[src/rtl/lcd_spi_streamer.sv]
// lcd_spi_streamer
//   Takes the PPU pixel stream, buffers it in a small FIFO, maps each 2-bit
//   shade to RGB565 and serialises it MSB-first over SPI mode 0 to an
//   ST7789-class panel. A RAMWR (0x2C) command byte precedes the first pixel
//   of every frame.
//
// Ports
//   clk, rst_n             clock (clk_4mhz domain), async active-low reset
//   lcd_write              pixel strobe, one pixel per cycle
//   lcd_col[1:0]           pixel shade
//   lcd_x[7:0], lcd_y[7:0] pixel coordinate (valid: x<160, y<144)
//   spi_sck, spi_mosi      SPI clock (idle low) and data
//   spi_cs_n, spi_dc       chip select (active low), 0=command / 1=data
//   busy                   FIFO non-empty, byte in flight or cs_n asserted
//   overflow               sticky: a valid pixel was dropped on a full FIFO
//   state                  FSM state (debug)
//
// Handshake: the pixel input has no back-pressure. A valid pixel is accepted
// when the FIFO is not full, or when it is full and the FSM pops in the same
// cycle; otherwise it is dropped and overflow latches.
module lcd_spi_streamer #(
  parameter int          DEPTH   = 16,
  parameter int          CLK_DIV = 1,
  parameter logic [15:0] PAL0    = 16'hFFFF,
  parameter logic [15:0] PAL1    = 16'hAD55,
  parameter logic [15:0] PAL2    = 16'h52AA,
  parameter logic [15:0] PAL3    = 16'h0000
) (
  input  logic       clk,
  input  logic       rst_n,
  input  logic       lcd_write,
  input  logic [1:0] lcd_col,
  input  logic [7:0] lcd_x,
  input  logic [7:0] lcd_y,
  output logic       spi_sck,
  output logic       spi_mosi,
  output logic       spi_cs_n,
  output logic       spi_dc,
  output logic       busy,
  output logic       overflow,
  output logic [1:0] state
);

  localparam int AW = $clog2(DEPTH);
  localparam int DW = (CLK_DIV > 1) ? $clog2(CLK_DIV) : 1;

  localparam logic [1:0] IDLE   = 2'd0;
  localparam logic [1:0] CMD    = 2'd1;
  localparam logic [1:0] PIX_HI = 2'd2;
  localparam logic [1:0] PIX_LO = 2'd3;

  // ---------------- FIFO ----------------
  logic [2:0]    mem [DEPTH];
  logic [AW:0]   wr_ptr, rd_ptr;
  logic          empty, full, pix_valid, push, pop;
  logic [2:0]    head;
  logic [15:0]   head_pal;

  assign pix_valid = lcd_write && (lcd_x < 8'd160) && (lcd_y < 8'd144);
  assign empty     = (wr_ptr == rd_ptr);
  assign full      = (wr_ptr[AW] != rd_ptr[AW]) &&
                     (wr_ptr[AW-1:0] == rd_ptr[AW-1:0]);
  // A full FIFO still accepts when the head leaves in the same cycle.
  assign push      = pix_valid && (!full || pop);
  assign head      = mem[rd_ptr[AW-1:0]];

  always_comb begin
    head_pal = PAL0;
    case (head[1:0])
      2'd0: head_pal = PAL0;
      2'd1: head_pal = PAL1;
      2'd2: head_pal = PAL2;
      2'd3: head_pal = PAL3;
      default: head_pal = PAL0;
    endcase
  end

  always_ff @(posedge clk) begin
    if (push) mem[wr_ptr[AW-1:0]] <= {(lcd_x == 8'd0) && (lcd_y == 8'd0), lcd_col};
  end

  always_ff @(posedge clk or negedge rst_n) begin
    if (!rst_n) begin
      wr_ptr   <= '0;
      rd_ptr   <= '0;
      overflow <= 1'b0;
    end else begin
      if (push) wr_ptr <= wr_ptr + 1'b1;
      if (pop)  rd_ptr <= rd_ptr + 1'b1;
      if (pix_valid && full && !pop) overflow <= 1'b1;
    end
  end

  // ---------------- Shifter datapath ----------------
  logic [1:0]    state_next;
  logic [DW-1:0] div_cnt;
  logic          phase;      // current SCK level while a byte is in flight
  logic [2:0]    bit_cnt;
  logic [7:0]    shreg;
  logic [15:0]   pal;
  logic          div_last, byte_done;

  assign div_last  = (div_cnt == DW'(CLK_DIV - 1));
  assign byte_done = (state != IDLE) && phase && div_last && (bit_cnt == 3'd7);

  always_ff @(posedge clk or negedge rst_n) begin
    if (!rst_n) begin
      div_cnt <= '0;
      phase   <= 1'b0;
      bit_cnt <= '0;
      shreg   <= '0;
      pal     <= '0;
    end else if (pop) begin
      pal     <= head_pal;
      shreg   <= head[2] ? 8'h2C : head_pal[15:8];
      div_cnt <= '0;
      phase   <= 1'b0;
      bit_cnt <= '0;
    end else if (state != IDLE) begin
      if (div_last) begin
        div_cnt <= '0;
        phase   <= ~phase;
        // Falling edge: advance to the next bit, or load the next byte of
        // the pixel. After PIX_LO the load is harmless; mosi is gated in IDLE.
        if (phase) begin
          bit_cnt <= bit_cnt + 3'd1;
          if (bit_cnt == 3'd7) shreg <= (state == CMD) ? pal[15:8] : pal[7:0];
          else                 shreg <= {shreg[6:0], 1'b0};
        end
      end else begin
        div_cnt <= div_cnt + 1'b1;
      end
    end
  end

  // ---------------- FSM ----------------
  always_ff @(posedge clk or negedge rst_n) begin
    if (!rst_n) state <= IDLE;
    else        state <= state_next;
  end

  always_comb begin
    state_next = state;
    pop        = 1'b0;
    case (state)
      IDLE: if (!empty) begin
        pop        = 1'b1;
        state_next = head[2] ? CMD : PIX_HI;
      end
      CMD:    if (byte_done) state_next = PIX_HI;
      PIX_HI: if (byte_done) state_next = PIX_LO;
      PIX_LO: if (byte_done) begin
        // Chain straight into the next pixel so cs_n and sck run gap-free.
        if (!empty) begin
          pop        = 1'b1;
          state_next = head[2] ? CMD : PIX_HI;
        end else begin
          state_next = IDLE;
        end
      end
      default: state_next = IDLE;
    endcase
  end

  always_comb begin
    spi_cs_n = (state == IDLE);
    spi_sck  = (state != IDLE) && phase;
    spi_mosi = (state != IDLE) && shreg[7];
    spi_dc   = (state != CMD);
    busy     = !empty || (state != IDLE) || !spi_cs_n;
  end

endmodule
[config.mk]
export PLATFORM = ihp-sg13g2
export DESIGN_NAME = lcd_spi_streamer
export DESIGN_NICKNAME = d
export VERILOG_FILES = /design/src/rtl/lcd_spi_streamer.sv
export SDC_FILE = /design/constraint.sdc
export NUM_CORES = 1
export LEC_CHECK = 0
export ABC_AREA = 1
export BUFFER_PORTS_ARGS = -buffer_cell sg13g2_buf_4
export CORE_UTILIZATION = 50
export CTS_CLUSTER_DIAMETER = 120
export DETAILED_ROUTE_END_ITERATION = 6
export PLACE_DENSITY = 0.7
export SLEW_MARGIN = 25
export SYNTH_ARGS = -nofsm -noshare
export SYNTH_HDL_FRONTEND = slang
export SYNTH_SLANG_ARGS = --single-unit
[constraint.sdc]
create_clock -name clk -period 1.4 [get_ports clk]
set_input_delay 0.14 -clock clk [delete_from_list [all_inputs] [get_ports clk]]
set_output_delay 0.14 -clock clk [all_outputs]
set_load 0.02 [all_outputs]
==> summary.md, run 1 <==
| Metric | Value |
|---|---|
| Status | `finished with violations` |
| Failing checks | `max-fanout violations` |
| Top-Level Pins | `29` |
| CP Data Arrival Time | `1.15 ns` |
| Critical path buffers and inverters | `2` |
| Post-DRT Antenna Nets | `0` |
| Crit share post-route | `0.924` |
| DR WL/cell | `20.9 um` |
| Synthesized area | `7470 sq um` |
| Die height | `157 um` |
| Fin crit period | `1.29 ns` |
| Cell count of the worst reg-to-reg path | `9` |
| Final hold slack | `0.0646 ns` |
| Initial antenna violation count | `0` |
| Detailed-route via count | `around 3700` |
| Core ar. | `between 10000 and 15000 sq um` |
| Clock Tree Buf Depth | `2` |
| Crit path depth | `6` |
| Die Width | `157 um` |
| Synth warn | `1` |
| Placed Cells | `639` |
| Post-layout instance area | `9170 sq um` |
| Hold Path Depth | `5` |
| H-tree depth | `4` |
| Worst rel slew slack | `0.862` |
| First-pass GRT wire length | `22.6 mm` |
| Top-area cell type share of the netlist area | `0.492` |
| CP Capture Type | `primary output` |
| Final GP Congestion | `roughly 0.47` |
| Largest net degree at the start of global routing | `17` |
| Hold violation total from the final report | `0` |
| CTS tree | `built` |
| Slew @ Worst Pin | `0.345 ns` |
| Total power | `8.70 mW` |
| Top cells by area, synth | `dfrbpq_1, nand2_1, nand3_1, nor2_1, a21oi_1` |
| Fmax | `773 MHz` |
| Initial Utilization | `0.523` |
| Layout Cells excl Fill | `just under 700` |
| Syn Area/Cell | `14.0 sq um` |
| Area delta synth->final | `22.8%` |
| # DRC | `0` |
| Nets@finish | `701` |
| Number of fillers in the final layout | `742` |
| Simple-gate share of the synthesized area | `0.367` |
| Critical path launch point type | `register` |
| Clk sink count | `75` |
| RSZ-0062 raised after global routing | `yes` |
| Yosys top cell by area | `dfrbpq_1` |
| Slowest-stage cell, CP | `dfrbpq_2` |
| Share of cells above drive strength 1 | `0.154` |
| Pleak | `around 370 nW` |
| Xor/xnor cell area share of the yosys netlist | `0.0194` |
| Delay-heaviest family, CP | `simple AND/OR/NAND/NOR gates` |
| Crit path largest cell delay | `0.23 ns` |
| Seq/Total Area, Yosys | `0.492` |
| Post-synthesis compound-gate area fraction | `0.0544` |
| Synth Register Bits | `75` |
| Most frequent cell after synthesis | `nand2_1` |
| CTS root buffer | `buf_4` |
| Worst-Skew Late Latency | `approximately 0.34 ns` |
| Crit-path cells | `xnor2_1 -> nand2_2 -> nor3_2 -> nand2_2 -> buf_1 -> buf_4` |
| Vias in the first global route | `3707` |
| Number of cell rows | `31` |
| Synth top cells by count | `nand2_1, nand3_1, dfrbpq_1` |
| DPL Wire Length | `11.0 mm` |
| Initial DRT Pass Iterations | `4` |
| Main combinational cell family by area after synthesis | `simple AND/OR/NAND/NOR gates` |
| Most common cell on crit path | `nand2_2` |
| First DRT Iteration DRCs | `approximately 230` |
| Worst Hold Class | `input pin to register` |
| Post-DP Area | `8450 sq um` |
| Crit-path max FO | `5` |
| Mux contribution to synthesized area | `0.00243` |
| Finish-stage setup viols | `0` |
| Max-fanout violation count | `1` |
| Via density | `approximately 5.5` |
| PwrDens | `949 nW/um^2` |
| Critical Path RT | `around 1.3 ns` |
| Crit Path Category | `register to primary output` |
| Remaining Overflow, GRT | `0` |
| Clk slew on worst S/H paths | `0.03 ns` |
| Max Slew Vio Count | `0` |
| Yosys cell types | `29` |
| # Taps | `0` |
| Die area | `24700 sq um` |
| Top FF cell, synth | `dfrbpq_1` |
| Max Cap Viol | `0` |
| Total GRT Usage | `0.0798` |
| Gate Count Post-Synth | `533` |
| Clock Skew | `about 0.0051 ns` |
| # diodes | `0` |
| Final WL | `between 10 and 15 mm` |
| Worst IR Drop VDD | `27.3 mV` |
| Number of port buffers | `28` |
| Total CTS buffers | `17` |
[placed cells by master, fill, tap and decap left out, drive strengths merged, types with 6 or more instances in the layout]
cell	count
tiehi	48
nor2	37
a21oi	23
nor3	6
inv	42
buf	124
nand3	78
nand2b	19
dfrbpq	75
nand2	180
o21ai	14
xnor2	9
nor2b	11
[final timing paths]
check,to,start,slack [ns]
min in group asynchronous,phase$_DFFE_PN0P_,rst_n,0.38
worst min-delay path,overflow$_DFFE_PN0P_,lcd_write,0.06
worst min register to register,mem[6][2]$_DFFE_PP_,mem[6][2]$_DFFE_PP_,0.29
worst max-delay path,busy,rd_ptr[1]$_DFFE_PN0P_,0.11
worst max register to register,rd_ptr[4]$_DFFE_PN0P_,state[0]$_DFFE_PN0P_,0.11
max in group asynchronous,shreg[5]$_DFFE_PN0P_,rst_n,0.72
[state kept, by name, indices dropped and copies added (netlist names)]
name,count
wr_ptr,5
shreg,8
overflow,1
phase,1
mem,48
state,2
pal,2
bit_cnt,3
rd_ptr,5
[tightest hold or removal path, delay by kind of cell]
| kind | cells | cell delay [ns] |
|---|---|---|
| buf+inv | 1 | 0.06 |
| simple gates | 2 | 0.08 |
| compound gates | 2 | 0.09 |
[kinds of logic (layout without fill, tap and decap cells)]
logic type / after synthesis / after routing
flops: 75 / 75
xor+xnor: 10 / 10
simple gates: 337 / 337
other cells: 1 / 48
compound gates: 43 / 43
buf+inv: 66 / 169
mux: 1 / 1
[stage by stage]
stage | setup WS [ns] | util | setup TNS, ns
floorplan | 0.00364 | - | 0
global route | -0.0120 | 0.642 | -0.0342
finish | 0.107 | 0.642 | 0
global placement | -0.0369 | 0.592 | -0.108
detailed placement | -0.0438 | 0.592 | -0.534
CTS | 0.00351 | 0.628 | 0
[report_power, final]
| part | internal, mW | total, mW | switching (mW) |
|---|---|---|---|
| registers | 3.99 | 4.32 | 0.326 |
| logic | 1.19 | 2.94 | 1.75 |
| clock network | 0.872 | 1.44 | 0.568 |
[what timing repair did]
item	in CTS	in global routing
hold endpoints to repair	9	0
gates resized for setup	3	28
hold buffers	3	0
pin swaps	0	5
setup buffers	4	15
setup endpoints to repair	31	61
[final cells by class]
cell class	count	area, sq um	share of cell area
sequential	75	3690	0.402
multi-input combinational	391	3350	0.366
timing repair buffer	110	1150	0.125
clock buffer	17	392	0.0427
tie	48	348	0.0380
inverter	37	214	0.0233
clock inverter	5	27.2	0.00297
[per-layer routing]
metal	part of all wire	routed length (um)	global-route usage	vias up
Metal1	-	-	-	2008
Metal2	0.51	7260	0.196	1622
Metal4	0.046	654	0.00202	3
Metal3	0.44	6350	0.129	107
Metal5	0.0019	27	0	-
Power figures use the tool's default switching activity.
==> run 2, diff against run 1 <==
PLACE_DENSITY = 0.72   (was 0.7)
clock period = 1.2 ns   (was 1.4 ns; I/O delays follow)
==> run 2 against run 1 <==
Effect of this change:
- the run ends with max-fanout violations, negative setup slack unresolved
- utilization up 8.4 points
- final cell count up 8.2%
- first-iteration DRC count up 22%
- combinational power up 76%
- sequential share of layout area down 4.7 points
- largest power group is now combinational cells
==> summary.md, run 2 (synthesis results as in run 1) <==
| Metric | Value |
|---|---|
| Clock Skew | `0.00579 ns (was 0.00514 ns)` |
| Worst IR Drop VDD | `45.9 mV (was 27.3 mV)` |
| Die Width | `157 um (unchanged)` |
| Slew @ Worst Pin | `0.324 ns (was 0.345 ns)` |
| Cell count of the worst reg-to-reg path | `14 (was 9)` |
| Area delta synth->final | `38.8% (was 22.8%)` |
| # diodes | `0 (unchanged)` |
| Share of cells above drive strength 1 | `0.327 (was 0.154)` |
| Largest net degree at the start of global routing | `17 (unchanged)` |
| Via density | `5.53 (was 5.48)` |
| Max-fanout violation count | `1 (unchanged)` |
| CTS tree | `built (unchanged)` |
| RSZ-0062 raised after global routing | `yes (unchanged)` |
| Total power | `11.8 mW (was 8.70 mW)` |
| Most common cell after layout, fill and taps aside | `nand2_2 (was nand2_1)` |
| Clk sink count | `75 (unchanged)` |
| Final hold slack | `0.134 ns (was 0.0646 ns)` |
| Hold Path Depth | `6 (was 5)` |
| Max Cap Viol | `0 (unchanged)` |
| Fmax | `766 MHz` |
| Nets@finish | `757 (was 701)` |
| # Taps | `0 (unchanged)` |
| Final WS setup | `-0.105 ns (was 0.107 ns)` |
| Pleak | `322 nW (was 369 nW)` |
| DR WL/cell | `21.6 um (was 20.9 um)` |
| Failing checks | `max-fanout violations, negative setup slack (was max-fanout violations)` |
| Worst-Skew Late Latency | `0.34 ns (about the same)` |
| Crit-path cells | `nor2_2 -> nor2_2 -> nand2_2 -> nand2_2 -> nand2b_2 -> nand3_1 -> nand2_2 -> buf_8 -> nor2b_2 -> buf_8 -> buf_8 -> nand2_2 -> nand2_1 -> nand2_1 (was xnor2_1 -> nand2_2 -> nor3_2 -> nand2_2 -> buf_1 -> buf_4)` |
| Clk network pwr share | `0.141 (was 0.165)` |
| Worst Hold Class | `input pin to register (unchanged)` |
| CP Data Arrival Time | `1.53 ns (was 1.15 ns)` |
| DPL Wire Length | `11.4 mm (was 11.0 mm)` |
| Critical path launch point type | `register (unchanged)` |
| Status | `finished with violations (unchanged)` |
| First-pass GRT wire length | `24.3 mm (was 22.6 mm)` |
| PwrDens | `1140 nW/um^2 (was 949 nW/um^2)` |
| Number of port buffers | `28 (unchanged)` |
| Max FFs per register | `48 (unchanged)` |
| Detailed-route via count | `4084 (was 3740)` |
| Number of cell rows | `31 (unchanged)` |
| Final WL | `16.0 mm (was 14.3 mm)` |
| Vias in the first global route | `4018 (was 3707)` |
| Crit path largest cell delay | `0.22 ns (was 0.23 ns)` |
| Total GRT Usage | `0.0863 (was 0.0798)` |
| Initial DRT Pass Iterations | `4 (unchanged)` |
| Crit share post-route | `1.09` |
| First DRT Iteration DRCs | `278 (was 227)` |
| Crit Path Category | `register to register (was register to primary output)` |
| Int Power | `8.16 mW (was 6.05 mW)` |
| Worst rel slew slack | `0.871 (was 0.862)` |
| Clock Tree Buf Depth | `2 (unchanged)` |
| Total CTS buffers | `17 (unchanged)` |
| Die area | `24700 sq um (unchanged)` |
| H-tree depth | `4 (unchanged)` |
| Post-DRT Antenna Nets | `0 (unchanged)` |
| Sequential Power Share | `0.423 (was 0.497)` |
| Clk slew on worst S/H paths | `0.03 ns (about the same)` |
| Final GP Congestion | `0.483 (was 0.468)` |
| Core ar. | `14300 sq um (unchanged)` |
| Post-layout instance area | `10400 sq um (was 9170 sq um)` |
| Critical Path RT | `1.42 ns (was 1.26 ns)` |
| Worst Setup Slack post-DPL | `-0.118 ns (was -0.0438 ns)` |
| CP Capture Type | `register (was primary output)` |
| Commonest non-fill, non-tap cells in the layout | `nand2_2, buf_1, nand2_1 (was nand2_1, nand3_1, dfrbpq_1)` |
| CTS root buffer | `buf_4 (unchanged)` |
| Initial Utilization | `0.523 (unchanged)` |
| Slowest-stage cell, CP | `dfrbpq_2 (unchanged)` |
| Most common cell on crit path | `nand2_2 (unchanged)` |
| Fin crit period | `1.31 ns` |
| # DRC | `0 (unchanged)` |
| Remaining Overflow, GRT | `0 (unchanged)` |
| Top-Level Pins | `29 (unchanged)` |
| Initial antenna violation count | `0 (unchanged)` |
| Max Slew Vio Count | `0 (unchanged)` |
| Post-DP Area | `8870 sq um (was 8450 sq um)` |
| Sw Ratio | `0.311 (was 0.304)` |
| Die height | `157 um (unchanged)` |
| NetSw | `3.69 mW (was 2.65 mW)` |
| Finish-stage setup viols | `66 (was 0)` |
| Crit-path max FO | `8 (was 5)` |
| Part of the power in combinational logic | `0.436 (was 0.338)` |
| Hold violation total from the final report | `0 (unchanged)` |
| Worst reg-to-reg setup slack | `-0.11 ns (was 0.11 ns)` |
## run 2: cell count changes in the layout (fill, tap and decap cells not counted), moves of 4 or more
cell / delta
a21oi_1: -6
inv_1: -4
nor2_1: -15
a21oi_2: +6
nor2_2: +15
buf_2: +11
nand2_2: +76
nand2_1: -76
buf_8: +22
buf_1: +24
## run 2: area by class of cell
type | count | area, sq um
fillers | 667 | 3920
repair buffers | 166 | 1930
tie cells | 48 | 348
clock buffers | 17 | 392
flip-flops and latches | 75 | 3690
multi-input cells | 391 | 3750
inverters | 37 | 243
clock inverters | 5 | 27.2
## run 2: critical path: cells and delay by family, from the launching register on
kind | cells | cell delay, ns
DFF | 1 | 0.22
buffers and inverters | 3 | 0.29
and+or+nand+nor | 11 | 0.69
## run 2: stage by stage
step	setup TNS (ns)	std cells	utilization
CTS	-0.947	725	0.686
global placement	-1.66	680	0.621
global route	-8.87	739	0.726
finish	-3.54	739	0.726
floorplan	-3.28	580	-
detailed placement	-4.22	680	0.621
## run 2: worst paths after layout
kind                                          to                 start
min in group asynchronous   shreg[0]$_DFFE_PN0P_                 rst_n
max reg2reg                  mem[9][0]$_DFFE_PP_  state[0]$_DFFE_PN0P_
max                          mem[9][0]$_DFFE_PP_  state[0]$_DFFE_PN0P_
min reg2reg                  mem[1][2]$_DFFE_PP_   mem[1][2]$_DFFE_PP_
max in group asynchronous  rd_ptr[1]$_DFFE_PN0P_                 rst_n
min                         overflow$_DFFE_PN0P_             lcd_write
## run 2: metal layers
metal,track usage,wire length [um],share of wire
Metal5,0,20,0.0013
Metal4,0.000918,652,0.041
Metal3,0.132,6670,0.42
Metal2,0.222,8640,0.54
## run 2: what timing repair did
action,4_1_cts,5_1_grt
setup buffers,21,19
pin swaps,20,22
hold endpoints to repair,12,0
hold buffers,3,0
gates resized for setup,57,107
endpoints found under the setup margin,65,74
## run 2: power by group through the flow
stage | Combinational (mW) | Clock, mW | Sequential (mW)
detailed placement | 3.75 | 0 | 4.99
global route | 5.64 | 1.81 | 5.07
CTS | 4.33 | 1.71 | 4.98
finish | 5.16 | 1.67 | 5.01
floorplan | 2.41 | 0 | 4.90
global placement | 3.69 | 0 | 4.97
==> run 3, diff against run 2 <==
CORE_MARGIN = 24   (was not set)
SETUP_SLACK_MARGIN = 0.3   (was not set)
==> run 3 against run 2 <==
Effect of this change:
- the run still ends with max-fanout violations, negative setup slack unresolved
- clock-buffer cell count unchanged
- die area increased by 17%
- critical endpoint is now mem[7][2]$_DFFE_PP_
- register-to-register slack about the same
- clock power increased by 2%
- worst setup slack improved by 0.0093 ns
- highest routed layer unchanged
- via count increased by 2.5%
- first-iteration DRC count increased by 25%
- fmax increased by 0.72%
- final cell count increased by 2.0%
==> summary.md, run 3 (synthesis results as in run 1) <==
| Metric | Value |
|---|---|
| Core ar. | `14300 sq um (unchanged)` |
| Total CTS buffers | `17 (unchanged)` |
| Crit-path max FO | `8 (unchanged)` |
| Via density | `5.55 (was 5.53)` |
| PwrDens | `1110 nW/um^2 (was 1140 nW/um^2)` |
| Initial antenna violation count | `0 (unchanged)` |
| Share of cells above drive strength 1 | `0.326 (was 0.327)` |
| Remaining Overflow, GRT | `0 (unchanged)` |
| Die height | `170 um (was 157 um)` |
| Die area | `29000 sq um (was 24700 sq um)` |
| Worst IR Drop VDD | `39.9 mV (was 45.9 mV)` |
| Pleak | `315 nW (was 322 nW)` |
| CP Capture Type | `register (unchanged)` |
| Most common cell after layout, fill and taps aside | `nand2_2 (unchanged)` |
| Commonest non-fill, non-tap cells in the layout | `nand2_2, buf_1, nand2_1 (unchanged)` |
| Final WS setup | `-0.0960 ns (was -0.105 ns)` |
| # diodes | `0 (unchanged)` |
| DR WL/cell | `22.2 um (was 21.6 um)` |
| Crit Path Category | `register to register (unchanged)` |
| # Taps | `0 (unchanged)` |
| # DRC | `0 (unchanged)` |
| Max-fanout violation count | `1 (unchanged)` |
| Initial DRT Pass Iterations | `4 (unchanged)` |
| Hold violation total from the final report | `0 (unchanged)` |
| Clock Tree Buf Depth | `2 (unchanged)` |
| Final GP Congestion | `0.558 (was 0.483)` |
| First-pass GRT wire length | `25.7 mm (was 24.3 mm)` |
| Die Width | `170 um (was 157 um)` |
| Failing checks | `max-fanout violations, negative setup slack (unchanged)` |
| Final WL | `16.8 mm (was 16.0 mm)` |
| Placed Cells | `690 (was 680)` |
| Max Slew Vio Count | `0 (unchanged)` |
| Clk slew on worst S/H paths | `0.03 ns (about the same)` |
| Area delta synth->final | `42.4% (was 38.8%)` |
| Number of port buffers | `28 (unchanged)` |
| Crit share post-route | `1.08 (was 1.09)` |
| Vias in the first global route | `4087 (was 4018)` |
| FF/Latch Area | `3690 sq um (about the same)` |
| Multi-input gate area | `3710 sq um (was 3750 sq um)` |
| CTS root buffer | `buf_4 (unchanged)` |
| Clock Skew | `0.00497 ns (was 0.00579 ns)` |
| Total power | `11.8 mW (about the same)` |
| Worst Hold Class | `input pin to register (unchanged)` |
| Critical Path RT | `1.43 ns (was 1.42 ns)` |
| Number of fillers in the final layout | `628 (was 667)` |
| H-tree depth | `4 (unchanged)` |
| CTS tree | `built (unchanged)` |
| Detailed-route via count | `4185 (was 4084)` |
| Top-Level Pins | `29 (unchanged)` |
| Max Cap Viol | `0 (unchanged)` |
| Post-DRT Antenna Nets | `0 (unchanged)` |
| DPL Wire Length | `11.6 mm (was 11.4 mm)` |
| Critical path launch point type | `register (unchanged)` |
| CP Data Arrival Time | `1.52 ns (was 1.53 ns)` |
| Number of cell rows | `31 (unchanged)` |
| Slew @ Worst Pin | `0.264 ns (was 0.324 ns)` |
| Fmax | `772 MHz (was 766 MHz)` |
| Finish-stage setup viols | `67 (was 66)` |
| Initial Utilization | `0.523 (unchanged)` |
| Largest net degree at the start of global routing | `17 (unchanged)` |
| Layout Cells excl Fill | `754 (was 739)` |
| First DRT Iteration DRCs | `347 (was 278)` |
| Fin crit period | `1.30 ns (was 1.31 ns)` |
| Nets@finish | `772 (was 757)` |
| Max FFs per register | `48 (unchanged)` |
| Total GRT Usage | `0.0775 (was 0.0863)` |
| Clk sink count | `75 (unchanged)` |
| RSZ-0062 raised after global routing | `yes (unchanged)` |
| Worst rel slew slack | `0.895 (was 0.871)` |
| Status | `finished with violations (unchanged)` |
| Worst-Skew Late Latency | `0.34 ns (about the same)` |
-- run 3: cell types whose count changed in the layout (fill, tap and decap cells not counted), moves of 4 or more --
| cell | change |
|---|---|
| nor2_1 | +9 |
| buf_2 | +4 |
| buf_1 | +5 |
| buf_8 | +8 |
| nor2_2 | -9 |
| buf_4 | -4 |
| dfrbpq_2 | +5 |
| dfrbpq_1 | -5 |
-- run 3: where the power goes --
group / internal (mW) / total, mW / switching, mW
sequential: 4.67 / 5.02 / 0.352
clock: 1.02 / 1.71 / 0.690
combinational: 2.44 / 5.09 / 2.65
-- run 3: worst paths after layout --
check,cells past startpoint,start,slack [ns],to
min in group asynchronous,2,rst_n,0.36,rd_ptr[4]$_DFFE_PN0P_
max in group asynchronous,3,rst_n,0.55,state[0]$_DFFE_PN0P_
min reg2reg,1,overflow$_DFFE_PN0P_,0.29,overflow$_DFFE_PN0P_
max reg2reg,12,state[1]$_DFFE_PN0P_,-0.1,mem[7][2]$_DFFE_PP_
min,6,lcd_write,0.10,overflow$_DFFE_PN0P_
max,12,state[1]$_DFFE_PN0P_,-0.1,mem[7][2]$_DFFE_PP_
-- run 3: final cells by class --
type,instances,share of cell area
clock buffer,17,0.0368
clock inverter,5,0.00256
inverter,37,0.0230
multi-input combinational,391,0.349
sequential,75,0.347
tie,48,0.0327
timing repair buffer,181,0.209
-- run 3: metrics by stage --
stage	utilization	setup WS [ns]	instance area, sq um	hold slack, ns	setup TNS, ns
final	0.745	-0.0960	10600	0.102	-3.27
after global routing	0.745	-0.208	10600	0.104	-11.30
after CTS	0.715	-0.0631	10200	0.0939	-1.30
after detailed placement	0.632	-0.145	9020	0.280	-3.71
after global placement	0.632	-0.0666	9020	0.277	-0.826
after floorplan	-	-0.106	7970	0.217	-3.28
-- run 3: worst max-delay path: stages (launching register included) --
cell and delay [ns]:
dfrbpq_2 0.20, inv_1 0.05, nand2_1 0.06, nand2_2 0.06, nand2b_2 0.11, nand3_1 0.06, nand2_2 0.15, nor2_2 0.11
buf_8 0.12, buf_2 0.08, buf_8 0.07, nand3_1 0.06, nand2_1 0.05
-- run 3: what timing repair did --
item | 4_1_cts | 5_1_grt
hold buffers | 3 | 0
pin swaps | 28 | 19
endpoints found under the setup margin | 80 | 80
gates resized for setup | 102 | 74
setup buffers | 31 | 8
endpoints found under the hold margin | 11 | 0
-- run 3: metal layers --
layer   global-route usage  routed length (um)  part of all wire
Metal2               0.201                8890              0.53
Metal3               0.117                6870              0.41
Metal4             0.00109                 982             0.059
Metal5                   0                  19            0.0011
